`src/rtl/arb_pkg.sv`:
```
// arb_pkg: shared types and constants for the data-memory arbiter.
//   arb_state_e   - arbiter FSM states
//   *_MEM/...     - data-memory map; the peripheral may only write at or
//                   above IO_MEM.
package arb_pkg;

  typedef enum logic [1:0] {
    IDLE    = 2'd0,
    SERVE_C = 2'd1,
    SERVE_P = 2'd2
  } arb_state_e;

  localparam logic [15:0] INSTRUCTION_MEM   = 16'h0000;
  localparam logic [15:0] INTERRUPT_CONTROL = 16'h4000;
  localparam logic [15:0] DATA_STACK        = 16'h6000;
  localparam logic [15:0] IO_MEM            = 16'hCFFD;

endpackage

```
`src/rtl/arb_fair_counter.sv`:
```
// arb_fair_counter: CPU-priority decision with a saturating burst counter
// that bounds how long the peripheral can be starved.
//   clk, reset        clock, synchronous active-high reset
//   c_req_i, p_req_i  raw requests
//   c_gnt_i, p_gnt_i  grants currently on the bus (that port sits out)
//   c_win_o, p_win_o  winner of the decision registered at the next edge
module arb_fair_counter
  import arb_pkg::*;
#(
  parameter int unsigned MAX_CPU_BURST = 4
) (
  input  logic clk,
  input  logic reset,
  input  logic c_req_i,
  input  logic p_req_i,
  input  logic c_gnt_i,
  input  logic p_gnt_i,
  output logic c_win_o,
  output logic p_win_o
);

  localparam int unsigned     CNT_W   = $clog2(MAX_CPU_BURST + 1);
  localparam logic [CNT_W-1:0] CNT_MAX = CNT_W'(MAX_CPU_BURST);

  logic [CNT_W-1:0] burst_cnt_q, burst_cnt_d;

  // The CPU's raw request (not the gnt-masked one) decides whether P may
  // pre-empt: while C is being served and still holding req, P waits unless
  // the burst budget is used up. This yields the C,C,C,C,P pattern under
  // continuous contention.
  always_comb begin
    p_win_o     = p_req_i && !p_gnt_i && (!c_req_i || burst_cnt_q == CNT_MAX);
    c_win_o     = !p_win_o && c_req_i && !c_gnt_i;
    burst_cnt_d = burst_cnt_q;
    if (p_win_o || !p_req_i) begin
      burst_cnt_d = '0;
    end else if (c_win_o && burst_cnt_q != CNT_MAX) begin
      burst_cnt_d = burst_cnt_q + CNT_W'(1);
    end
  end

  always_ff @(posedge clk) begin
    if (reset) begin
      burst_cnt_q <= '0;
    end else begin
      burst_cnt_q <= burst_cnt_d;
    end
  end

endmodule

```
`src/rtl/mem_port_arbiter.sv`:
```
// mem_port_arbiter: shares the single-port synchronous data memory between
// the CPU (port C) and one peripheral master (port P).
//   c_req/c_we/c_adr/c_wdata  CPU request, held until c_gnt
//   c_gnt, c_rvalid, c_rdata  CPU grant pulse, read-data valid pulse, data
//   p_*                       same for the peripheral
//   p_err                     P write below IO_BASE was suppressed
//   mem_adr/mem_wdata/mem_we  memory bus; mem_rdata valid one cycle later
module mem_port_arbiter
  import arb_pkg::*;
#(
  parameter int unsigned       WIDTH         = 16,
  parameter int unsigned       ADDR_W        = 16,
  parameter logic [ADDR_W-1:0] IO_BASE       = ADDR_W'(IO_MEM),
  parameter int unsigned       MAX_CPU_BURST = 4
) (
  input  logic              clk,
  input  logic              reset,
  input  logic              c_req,
  input  logic              c_we,
  input  logic [ADDR_W-1:0] c_adr,
  input  logic [WIDTH-1:0]  c_wdata,
  output logic              c_gnt,
  output logic              c_rvalid,
  output logic [WIDTH-1:0]  c_rdata,
  input  logic              p_req,
  input  logic              p_we,
  input  logic [ADDR_W-1:0] p_adr,
  input  logic [WIDTH-1:0]  p_wdata,
  output logic              p_gnt,
  output logic              p_rvalid,
  output logic [WIDTH-1:0]  p_rdata,
  output logic              p_err,
  output logic [ADDR_W-1:0] mem_adr,
  output logic [WIDTH-1:0]  mem_wdata,
  output logic              mem_we,
  input  logic [WIDTH-1:0]  mem_rdata
);

  arb_state_e        state_q, state_d;
  logic [ADDR_W-1:0] mem_adr_q, mem_adr_d;
  logic [WIDTH-1:0]  mem_wdata_q, mem_wdata_d;
  logic              mem_we_q, mem_we_d;
  logic              p_err_q, p_err_d;
  logic              acc_rd_q, acc_rd_d;
  logic              c_rvalid_q, c_rvalid_d;
  logic              p_rvalid_q, p_rvalid_d;
  logic              c_win, p_win;

  assign c_gnt = (state_q == SERVE_C);
  assign p_gnt = (state_q == SERVE_P);

  arb_fair_counter #(
    .MAX_CPU_BURST(MAX_CPU_BURST)
  ) u_fair (
    .clk     (clk),
    .reset   (reset),
    .c_req_i (c_req),
    .p_req_i (p_req),
    .c_gnt_i (c_gnt),
    .p_gnt_i (p_gnt),
    .c_win_o (c_win),
    .p_win_o (p_win)
  );

  always_comb begin
    state_d     = IDLE;
    mem_adr_d   = mem_adr_q;
    mem_wdata_d = mem_wdata_q;
    mem_we_d    = 1'b0;
    p_err_d     = 1'b0;
    acc_rd_d    = 1'b0;
    c_rvalid_d  = (state_q == SERVE_C) && acc_rd_q;
    p_rvalid_d  = (state_q == SERVE_P) && acc_rd_q;
    if (p_win) begin
      state_d     = SERVE_P;
      mem_adr_d   = p_adr;
      mem_wdata_d = p_wdata;
      mem_we_d    = p_we && (p_adr >= IO_BASE);
      p_err_d     = p_we && (p_adr < IO_BASE);
      acc_rd_d    = !p_we;
    end else if (c_win) begin
      state_d     = SERVE_C;
      mem_adr_d   = c_adr;
      mem_wdata_d = c_wdata;
      mem_we_d    = c_we;
      acc_rd_d    = !c_we;
    end
  end

  always_ff @(posedge clk) begin
    if (reset) begin
      state_q     <= IDLE;
      mem_adr_q   <= '0;
      mem_wdata_q <= '0;
      mem_we_q    <= 1'b0;
      p_err_q     <= 1'b0;
      acc_rd_q    <= 1'b0;
      c_rvalid_q  <= 1'b0;
      p_rvalid_q  <= 1'b0;
    end else begin
      state_q     <= state_d;
      mem_adr_q   <= mem_adr_d;
      mem_wdata_q <= mem_wdata_d;
      mem_we_q    <= mem_we_d;
      p_err_q     <= p_err_d;
      acc_rd_q    <= acc_rd_d;
      c_rvalid_q  <= c_rvalid_d;
      p_rvalid_q  <= p_rvalid_d;
    end
  end

  // Write strobe is masked by reset so an access interrupted by reset never
  // reaches the memory, even in the cycle reset is first seen.
  assign mem_we    = mem_we_q && !reset;
  assign mem_adr   = mem_adr_q;
  assign mem_wdata = mem_wdata_q;
  assign p_err     = p_err_q;
  assign c_rvalid  = c_rvalid_q;
  assign p_rvalid  = p_rvalid_q;
  assign c_rdata   = mem_rdata;
  assign p_rdata   = mem_rdata;

endmodule
```
`config.mk`:
```
export PLATFORM = ihp-sg13g2
export DESIGN_NAME = mem_port_arbiter
export DESIGN_NICKNAME = d
export VERILOG_FILES = /design/src/rtl/arb_pkg.sv /design/src/rtl/arb_fair_counter.sv /design/src/rtl/mem_port_arbiter.sv
export SDC_FILE = /design/constraint.sdc
export NUM_CORES = 1
export LEC_CHECK = 0
export BUFFER_PORTS_ARGS = -buffer_cell sg13g2_buf_4
export CORE_AREA = 18 18 117 217
export CTS_CLUSTER_DIAMETER = 80
export DETAILED_ROUTE_END_ITERATION = 6
export DIE_AREA = 0 0 135 235
export GPL_ROUTABILITY_DRIVEN = 0
export HOLD_SLACK_MARGIN = 0.06
export SYNTH_ARGS = -nofsm -noshare
export SYNTH_HDL_FRONTEND = slang
export SYNTH_SLANG_ARGS = --single-unit
```
`constraint.sdc`:
```
create_clock -name clk -period 2.8 [get_ports clk]
set_input_delay 0.42 -clock clk [delete_from_list [all_inputs] [get_ports clk]]
set_output_delay 0.42 -clock clk [all_outputs]
set_load 0.005 [all_outputs]
```
After elaboration in Yosys (flattened, before gate mapping)
Index checks and enable logic that the tools add are counted.

Register bits: 42. Input bits: 86. Word-level logic and storage cells: 52.

$add $sub $neg: 1. $lt $le $gt $ge: 2. Equality and inequality tests: 4. Mux-type cells: 10. Bitwise logic cells: 1. Reduce and logical (&&, ||, !) cells: 24.

Operator list (number): two-way mux 16 bit (4); >= comparator 16 bit, second input constant (1); < comparator 16 bit, second input constant (1); logical AND 1 bit (10); zero test 1 bit (8); OR reduction 2 bit (3); two-way mux 1 bit (5); adder 3 x 1 -> 3 bit, second input constant (1); equality test 3 bit, second input constant (1); inequality test 3 bit, second input constant (1); equality test 2 x 1 -> 1 bit, second input constant (1); equality test 2 bit, second input constant (1); logical OR 1 bit (2); two-way mux 2 bit (1); nonzero test 2 bit (1); inverter 1 bit (1).

Logic depth before layout (Yosys ltp)
Gate-level depths: netlist (run 1).

Depth in word-level cells: 9. Mapped depth: 6.

Hierarchy
Synthesis (run 1) repeated with hierarchy kept, for this count alone.

Cells, all modules: 267. Area total of the unflattened synthesis: 4436.2 um^2.

By module, submodules not included: mem_port_arbiter (instances 1, cells each 241, area an instance 4069.7 um^2, seq. area each 1910.6 um^2); arb_fair_counter (instances 1, cells each 26, area an instance 366.5 um^2, seq. area each 147.0 um^2).

Worst setup path after synthesis (run 1)
OpenSTA, ideal clock, no wires.

Kind: in2out. Start point: input port reset. End point: output port mem_we. Arrival: 764 ps. Data required time: 2380 ps. Slack: 1616 ps. Cell stages on the path: 3. Path buffers: 2. Cells stage by stage: buf_1 buf_1 nor2b_1.

Cells in the longest elaborated chain, start to end: 2.

Ends and longest elaborated chain: start, declared (RTL line mem_port_arbiter.sv:17) `input logic reset,`; zero test 1 bit (RTL line mem_port_arbiter.sv:114) `assign mem_we = mem_we_q && !reset;`; logical AND 1 bit (RTL line mem_port_arbiter.sv:114); end, declared (RTL line mem_port_arbiter.sv:35) `output logic mem_we,`.

No other way between the ends.

Worst setup path in the final report (run 1)
Start point: input port c_req. End point: register mem_wdata_q[5], in the netlist mem_wdata[5].

Cells in the longest elaborated chain, start to end: 7. Elaborated cells on any way between the ends: 8. Classes of those cells: mux: 1; reduce/logical: 7.

Ends and longest elaborated chain: start, declared (RTL line mem_port_arbiter.sv:18) `input logic c_req,`; zero test 1 bit (RTL line arb_fair_counter.sv:32) `p_win_o = p_req_i && !p_gnt_i && (!c_req_i || burst_cnt_q == CNT_MAX);`; logical OR 1 bit (RTL line arb_fair_counter.sv:32); logical AND 1 bit (RTL line arb_fair_counter.sv:32); zero test 1 bit (RTL line arb_fair_counter.sv:33) `c_win_o = !p_win_o && c_req_i && !c_gnt_i;`; logical AND 1 bit (2 in series) (RTL line arb_fair_counter.sv:33); nonzero test 2 bit (no line); end signal, assigned (RTL line mem_port_arbiter.sv:103) `mem_wdata_q <= mem_wdata_d;`; end, declared (RTL line mem_port_arbiter.sv:41) `logic [WIDTH-1:0] mem_wdata_q, mem_wdata_d;`.

Parallel ways exist; a longest one is shown, timed or not. A chain may end at the register's enable or synchronous reset.

==> results.yml, run 1 <==
status:
  outcome: "complete, no violations"
floorplanning:
  die_h_um: 235
  dieWidth_um: 135
  num_rows: 52
  taps: 0
  ios: 156
  core_area_sq_mm: 0.0193
  die-area_sq_mm: 0.0317
  start_util_pct: 24.6
synthesis:
  synth_area_leaders: "dfrbpq_1 (43%), and3_1 (18%), a221oi_1 (10%), buf_1 (8.1%), nor3_1 (6.5%)"
  ys_ff_latch: 42
  ys_seq_area_share_pct: 43.3
  synth_top_cell_by_area: "dfrbpq_1"
  synth_cell_types: 23
  syn_area_sq_mm: 0.00475
  synth.top_cell.area_share_pct: 43.3
  ys.flop_type: "dfrbpq_1"
  yosys_warnings: 1
  postSynthCellCount: 309
  avgSynthCellArea_sq_um: 15.4
routing:
  dr.pass1.iters: 4
  final_antenna_net_count: 0
  drt_wl_total_um: 12900
  vias: 2564
  drt-initial-drc-count: 157
  route.layer.metal2.wl_um: 7290
  routedWlPerCell_um: 28.8
  viasPerCell: 5.70
  dr_wl_metal3_um: 5420
  metal4_length_um: 236
  drc: 0
global_routing:
  antenna_found_initial: 0
  grt_max_degree: 9
  grt_pass1_vias: 2659
  grtUsageTotal_pct: 5.73
  grt-ovfl-total: 0
  grt_pass1_wl_um: 19600
timing:
  fin_ws_ns: 1.31
  period_share_pct: 53.3
  worst-slew-pin-transition_ns: 0.337
  drv_fanout: 0
  setup_viol: 0
  clock_skew_ns: 0.00307
  fin_setup_tns_ns: 0
  fmax_mhz: 670
  finalHoldViolations: 0
  fin_crit_ns: 1.49
  rsz0062_at_grt: "false"
  slew_viol_final: 0
  slew_headroom_pct: 86.6
clock_network:
  clock_path_buffers: 2
  cts.sinks: 42
  cts_resized: 0
  cts_tree: "built"
  cts_setup_buffers: 0
  ctsHoldBuffers: 0
  numCtsBuffers: 9
  clk_latency_ns: 0.17
  cts-root-buf: "buf_8"
  htreeDepth: 3
  path_clk_slew_ns: 0.03
place:
  place_hpwl_um: 11100
  portBuffers: 107
  place_ws_ns: 1.14
setup_path:
  max_stage_delay_ns: 0.31
  endpoint_kind: "register"
  reg2regPathDepth: 7
  reg2reg_to: "mem_wdata[5]"
  critPathMaxFanout: 8
  crit_type: "primary input to register"
  crit_arrival_ns: 1.53
  worst_setup_path_start_kind: "primary input"
  crit_end: "mem_wdata[5]"
  cp_slowest_cell: "a221oi_1"
  cp.required_ns: 2.84
  startpoint: "c_req"
  ff2ff_setup_slack_ns: 1.32
  reg2reg_from: "u_fair.burst_cnt_q[1]"
  crit_chain: "buf_4 -> a221oi_1 -> buf_1 -> buf_2 -> buf_1 -> a221oi_1 -> nor3_1"
power_and_ir_drop:
  p_switching_mw: 0.284
  clkPwrFrac_pct: 26.6
  power_density_mw_per_mm2: 229
  sequentialPowerShare_pct: 57.8
  combPwrFrac_pct: 15.6
  ir_drop_mv: 1.96
  internal_power_mw: 1.24
  p_leak_nw: 829
  switching_share_pct: 18.6
layout:
  area_growth_pct: 39.7
  diodes: 0
  nets: 532
  final_layout_size_suffix_gt1_share_pct: 26.2
run:
  maxCapViolCount: 0
min_path:
  hp-class: "register to register"
  min_from: "acc_rd_q"
[state kept, by name, summed over array words and instances (netlist names)]
register	flops
c_rvalid	1
state_q	2
p_err	1
u_fair.burst_cnt_q	3
acc_rd_q	1
p_rvalid	1
mem_wdata	16
mem_adr	16
mem_we_q	1
[kinds of logic after synthesis]
family,share of synthesized area (%)
compound gates,11.6
xor+xnor,0.306
buf+inv,14.7
flops,43.3
other cells,0.153
simple gates,29.9
[critical path: cells and delay by family]
family	cells	cell delay, ns
compound gates	2	0.43
buf+inv	4	0.58
simple gates	1	0.10
[worst min-delay path by stage]
stage	end	slack [ns]	depth (start not counted)
2_1_floorplan	c_rvalid	0.26	1
3_3_place_gp	p_rvalid	0.27	1
3_5_place_dp	p_rvalid	0.27	1
4_1_cts	p_rvalid	0.29	1
5_1_grt	p_rvalid	0.29	1
6_report	p_rvalid	0.28	1
[cell type report]
cell class	instances	area (sq um)
tie cells	42	305
flip-flops and latches	42	2060
clock buffers	9	212
multi-input cells	168	1980
fillers	1297	12700
repair buffers	148	1850
inverters	35	191
clock inverters	6	32.7
[synth_stat cells (3+ instances only)]
cell / count
nor2b_1: 3
inv_1: 35
a221oi_1: 33
buf_1: 53
nand3b_1: 4
dfrbpq_1: 42
and2_1: 5
nand4_1: 6
buf_2: 7
a21oi_1: 3
nor3_1: 34
and3_1: 67
[cell usage in the layout (no fill, tap or decap)]
cell type	count
dfrbpq_1	42
buf_2	2
a21o_1	2
xor2_1	1
nand2_1	2
buf_1	39
nor2_1	2
a221oi_1	33
and2_1	5
and4_1	1
nor3_1	34
nand2b_1	2
a21oi_1	3
buf_8	9
nor2b_1	3
and3_1	67
inv_1	41
tiehi	42
nor4_1	1
nand4_1	6
buf_4	107
nand3b_1	4
o21ai_1	2
[routing by layer]
metal	part of all wire, %	track usage, %	vias to the layer above
Metal5	0	0	-
Metal4	1.8	0.0725	0
Metal3	42	8.31	74
Metal2	56	15.3	1149
Metal1	-	-	1341
[per-stage QoR]
stage / power (mW) / area, sq um / std cells / util (%) / hold WS [ns]
5_1_grt: 1.59 / 6640 / 450 / 34.3 / 0.293
2_1_floorplan: 0.996 / 5050 / 350 / - / 0.263
4_1_cts: 1.54 / 6640 / 450 / 34.3 / 0.285
3_3_place_gp: 1.12 / 6390 / 435 / 33.0 / 0.271
3_5_place_dp: 1.12 / 6390 / 435 / 33.0 / 0.273
6_report: 1.52 / 6640 / 450 / 34.3 / 0.284
[power groups by stage]
| stage | Combinational (mW) | Clock [mW] | Sequential, mW |
|---|---|---|---|
| 2_1_floorplan | 0.116 | 0 | 0.880 |
| 3_3_place_gp | 0.233 | 0 | 0.885 |
| 3_5_place_dp | 0.238 | 0 | 0.887 |
| 4_1_cts | 0.239 | 0.419 | 0.880 |
| 5_1_grt | 0.261 | 0.444 | 0.882 |
| 6_report | 0.238 | 0.405 | 0.880 |
Power figures use the tool's default switching activity.
==> run 2: changes to the inputs <==
==> constraint.sdc (replaced) <==
create_clock -name clk -period 1.6 [get_ports clk]
set_input_delay 0.24 -clock clk [delete_from_list [all_inputs] [get_ports clk]]
set_output_delay 0.24 -clock clk [all_outputs]
set_load 0.005 [all_outputs]
==> results.yml, run 2 (synthesis results as in run 1) <==
layout:
  design_area_sq_mm: 0.00674
  fill_cells: 1291
  final_layout_size_suffix_gt1_share_pct: 26.7
  nets: 542
  area_growth_pct: 42.0
  layout_common_cells: "buf_4 (109), and3_1 (67), buf_1 (44)"
  diodes: 0
  final_common_cell: "buf_4"
status:
  outcome: "complete, no violations"
setup_path:
  ff2ff_setup_slack_ns: 0.22
  critPathMaxFanout: 8
  crit_chain: "nand2b_1 -> a221oi_1 -> buf_4 -> buf_1 -> buf_1 -> a221oi_1 -> nor3_1"
  endpoint_kind: "register"
  path_delay_family: "buffers and inverters"
  worst_setup_path_start_kind: "register"
  crit_buf_inv: 3
  cp_slowest_cell: "dfrbpq_1"
  max_stage_delay_ns: 0.20
  crit_type: "register to register"
  crit_arrival_ns: 1.41
  cp.required_ns: 1.63
timing:
  finalHoldViolations: 0
  fin_ws_ns: 0.217
  clock_skew_ns: 0.00476
  rsz0062_at_grt: "false"
  worst-slew-pin-transition_ns: 0.206
  fmax_mhz: 723
  hold_ws_ns: 0.229
  slew_headroom_pct: 91.8
  fin_crit_ns: 1.38
  period_share_pct: 86.4
  slew_viol_final: 0
  drv_fanout: 0
  fin_setup_tns_ns: 0
  setup_viol: 0
routing:
  drc: 0
  route.layer.metal2.wl_um: 6960
  dr_wl_metal3_um: 5670
  routedWlPerCell_um: 28.2
  drt_wl_total_um: 13000
  vias: 2544
  drt-initial-drc-count: 149
  metal4_length_um: 318
  viasPerCell: 5.53
  dr.pass1.iters: 4
  final_antenna_net_count: 0
clock_network:
  clock_path_buffers: 2
  cts-root-buf: "buf_8"
  htreeDepth: 3
  numCtsBuffers: 9
  path_clk_slew_ns: 0.03
  ctsHoldBuffers: 0
  clk_latency_ns: 0.17
  cts_tree: "built"
  cts.sinks: 42
global_routing:
  antenna_found_initial: 0
  grt_pass1_vias: 2729
  grtUsageTotal_pct: 5.71
  grt_max_degree: 9
  grt_pass1_wl_um: 19600
  grt-ovfl-total: 0
run:
  maxCapViolCount: 0
min_path:
  hp-class: "primary input to register"
floorplanning:
  die-area_sq_mm: 0.0317
  core_area_sq_mm: 0.0193
  dieWidth_um: 135
  taps: 0
  num_rows: 52
  ios: 156
  die_h_um: 235
  start_util_pct: 24.6
power_and_ir_drop:
  p_leak_nw: 823
  ir_drop_mv: 2.39
  p_total_mw: 2.68
  combPwrFrac_pct: 15.9
  sequentialPowerShare_pct: 57.5
  internal_power_mw: 2.18
  power_density_mw_per_mm2: 397
  switching_share_pct: 18.7
  clkPwrFrac_pct: 26.6
  p_switching_mw: 0.502
place:
  dpl_cell_area_sq_mm: 0.00648
  place_ws_ns: 0.0225
  portBuffers: 107
  place_hpwl_um: 11000
[run 2: cell types whose count changed in the layout (fill, tap and decap cells not counted)]
cell	before	now
buf_8	9	10
buf_4	107	109
buf_1	39	44
buf_2	2	4
[run 2: power groups by stage]
stage	logic, mW	clock network [mW]	registers [mW]
after floorplan	0.203	0	1.54
after global placement	0.416	0	1.55
after detailed placement	0.426	0	1.55
after CTS	0.428	0.735	1.54
after global routing	0.471	0.777	1.54
final	0.427	0.713	1.54
[run 2: path summary, 6_finish.rpt]
path | to | from | depth (start not counted)
max | mem_wdata[6] | u_fair.burst_cnt_q[1] | 7
min | acc_rd_q | reset | 2
max reg2reg | mem_wdata[6] | u_fair.burst_cnt_q[1] | 7
min reg2reg | c_rvalid | acc_rd_q | 1
[run 2: final cells by class]
cell class | count | area [sq um] | share of cell area (%)
tie | 42 | 305 | 4.52
clock inverter | 6 | 32.7 | 0.484
multi-input combinational | 168 | 1980 | 29.4
timing repair buffer | 158 | 1960 | 29.1
clock buffer | 9 | 212 | 3.15
inverter | 35 | 191 | 2.82
sequential | 42 | 2060 | 30.5
[run 2: repair_timing]
action / in CTS / in global routing
endpoints found under the setup margin: 0 / 12
setup buffers: 0 / 3
gates resized for setup: 0 / 0
[run 2: stage by stage]
step	std cells	util (%)
floorplan	350	-
global placement	439	33.4
detailed placement	442	33.5
CTS	457	34.7
global route	460	34.9
finish	460	34.9
[run 2: layer usage]
layer,share of wire (%),track usage (%)
Metal2,54,14.6
Metal3,44,8.69
Metal4,2.5,0.145
Metal5,0,0
==> run 3: changes to the inputs <==
--- a/config.mk
+++ b/config.mk
@@ -5,11 +5,12 @@
 export SDC_FILE = /design/constraint.sdc
 export NUM_CORES = 1
 export LEC_CHECK = 0
+export ABC_AREA = 1
 export BUFFER_PORTS_ARGS = -buffer_cell sg13g2_buf_4
-export CORE_AREA = 18 18 117 217
+export CORE_AREA = 18 18 115 213
 export CTS_CLUSTER_DIAMETER = 80
 export DETAILED_ROUTE_END_ITERATION = 6
-export DIE_AREA = 0 0 135 235
+export DIE_AREA = 0 0 133 231
 export GPL_ROUTABILITY_DRIVEN = 0
 export HOLD_SLACK_MARGIN = 0.06
 export SYNTH_ARGS = -nofsm -noshare
==> results.yml, run 3 <==
timing:
  fmax_mhz: 823
  slew_headroom_pct: 92.7
  rsz0062_at_grt: "false"
  fin_setup_tns_ns: 0
  slew_viol_final: 0
  worst-slew-pin-transition_ns: 0.183
  period_share_pct: 75.9
  finalHoldViolations: 0
  clock_skew_ns: 0.00225
  fin_crit_ns: 1.22
  drv_fanout: 0
  setup_viol: 0
setup_path:
  reg2reg_to: "mem_wdata[4]"
  worst_setup_path_start_kind: "register"
  crit_arrival_ns: 1.26
  crit_type: "register to register"
  cp.required_ns: 1.64
  reg2regPathDepth: 10
  critPathMaxFanout: 7
  endpoint_kind: "register"
  reg2reg_from: "state_q[1]"
  ff2ff_setup_slack_ns: 0.38
global_routing:
  grt_max_degree: 9
  grt_pass1_vias: 2612
  grt_pass1_wl_um: 18100
  antenna_found_initial: 0
  grt-ovfl-total: 0
  grtUsageTotal_pct: 5.53
layout:
  final_common_cell: "buf_4"
  final_layout_size_suffix_gt1_share_pct: 26.9
  layout_common_cells: "buf_4 (107), nand3_1 (56), nor2b_1 (43)"
  fill_cells: 1247
  design_area_sq_mm: 0.00644
  diodes: 0
  final_core_util_pct: 34.6
  area_growth_pct: 41.9
  nets: 561
routing:
  dr.pass1.iters: 4
  vias: 2465
  viasPerCell: 5.15
  drt-initial-drc-count: 92
  drc: 0
  drt_wl_total_um: 12000
  routedWlPerCell_um: 25.0
  final_antenna_net_count: 0
synthesis:
  synth_mux_area_share_pct: 0
  postSynthCellCount: 337
  syn_area_sq_mm: 0.00454
  synth.top_cell.area_share_pct: 45.3
  ys_ff_latch: 42
  synth_common_cells: "nand3_1 (56), nor2b_1 (43), dfrbpq_1 (42)"
  synth_area_leaders: "dfrbpq_1 (45%), nand3_1 (11%), nor2b_1 (8.6%), a21oi_1 (7.8%), buf_1 (6.6%)"
  synth_compound_area_share_pct: 7.99
  ys.flop_type: "dfrbpq_1"
  synthMostInstantiatedCell: "nand3_1"
  yosys_warnings: 1
  synth_xor_xnor_area_share_pct: 0.639
  yosys.area_share.simple_pct: 33.3
  synth_cell_types: 22
  synth_top_cell_by_area: "dfrbpq_1"
  avgSynthCellArea_sq_um: 13.5
  synth_comb_area_leader: "simple AND/OR/NAND/NOR gates"
  ys_seq_area_share_pct: 45.3
floorplanning:
  die-area_sq_mm: 0.0307
  start_util_pct: 24.4
  core_area_sq_mm: 0.0186
  dieWidth_um: 133
  ios: 156
  num_rows: 51
  die_h_um: 231
  taps: 0
clock_network:
  numCtsBuffers: 9
  clk_latency_ns: 0.18
  cts_tree: "built"
  path_clk_slew_ns: 0.03
  ctsHoldBuffers: 0
  cts.sinks: 42
  clock_path_buffers: 2
  htreeDepth: 3
  cts_resized: 0
  cts_setup_buffers: 0
  cts-root-buf: "buf_8"
status:
  outcome: "complete, no violations"
min_path:
  hold_depth: 2
  hold_end: "mem_wdata[7]"
  min_from: "reset"
  hp-class: "primary input to register"
power_and_ir_drop:
  ir_drop_mv: 5.10
  p_leak_nw: 796
  power_density_mw_per_mm2: 406
  p_total_mw: 2.62
place:
  place_hpwl_um: 10300
  portBuffers: 107
  dpl_cell_area_sq_mm: 0.00620
run:
  maxCapViolCount: 0
==> run 3: worst max path at each step <==
stage | from | to | depth (start not counted)
5_1_grt | state_q[1] | mem_adr[14] | 9
3_5_place_dp | p_req | mem_wdata[4] | 9
2_1_floorplan | p_req | mem_wdata[7] | 7
6_report | state_q[1] | mem_wdata[4] | 10
4_1_cts | state_q[1] | mem_wdata[4] | 10
3_3_place_gp | p_req | mem_adr[3] | 9
==> run 3: layout make-up <==
class,instances,area (sq um),share of cell area (%)
Clock inverter,6,32.7,0.507
Tie cell,42,305,4.73
Multi-Input combinational cell,219,1900,29.5
Sequential cell,42,2060,31.9
Clock buffer,9,212,3.30
Inverter,23,134,2.08
Timing Repair Buffer,138,1800,27.9
==> run 3: cells by family (layout without fill, tap and decap cells) <==
family / after synthesis / in the layout
simple gates: 177 / 177
flops: 42 / 42
xor+xnor: 2 / 2
other cells: 1 / 42
buf+inv: 75 / 176
compound gates: 40 / 40
==> run 3: power by group <==
part	internal (mW)	switching, mW
sequential	1.50	0.0246
clock	0.424	0.292
combinational	0.211	0.164
==> run 3: critical path, cell delays in order (launching register included) <==
cell and delay (ns):
dfrbpq_1 0.20, inv_2 0.04, nor2_2 0.05, nor2b_2 0.13, nand2_2 0.14, buf_8 0.11, buf_1 0.09, buf_1 0.12
nor2_1 0.07, a21oi_1 0.04, a21oi_1 0.08
==> run 3: per-layer routing <==
metal | routed length (um) | track usage (%) | part of all wire [%]
Metal5 | 0 | 0 | 0
Metal2 | 5720 | 12.9 | 48
Metal3 | 6080 | 9.52 | 51
Metal4 | 179 | 0.0300 | 1.5
==> run 3: metrics by stage <==
stage                     hold WS, ns  instances  worst slack (ns)
after CTS                       0.213        479             0.368
after detailed placement        0.278        464             0.317
final                           0.226        479             0.385
after global routing            0.208        479             0.226
after global placement          0.268        464             0.371
after floorplan                 0.254        378             0.692
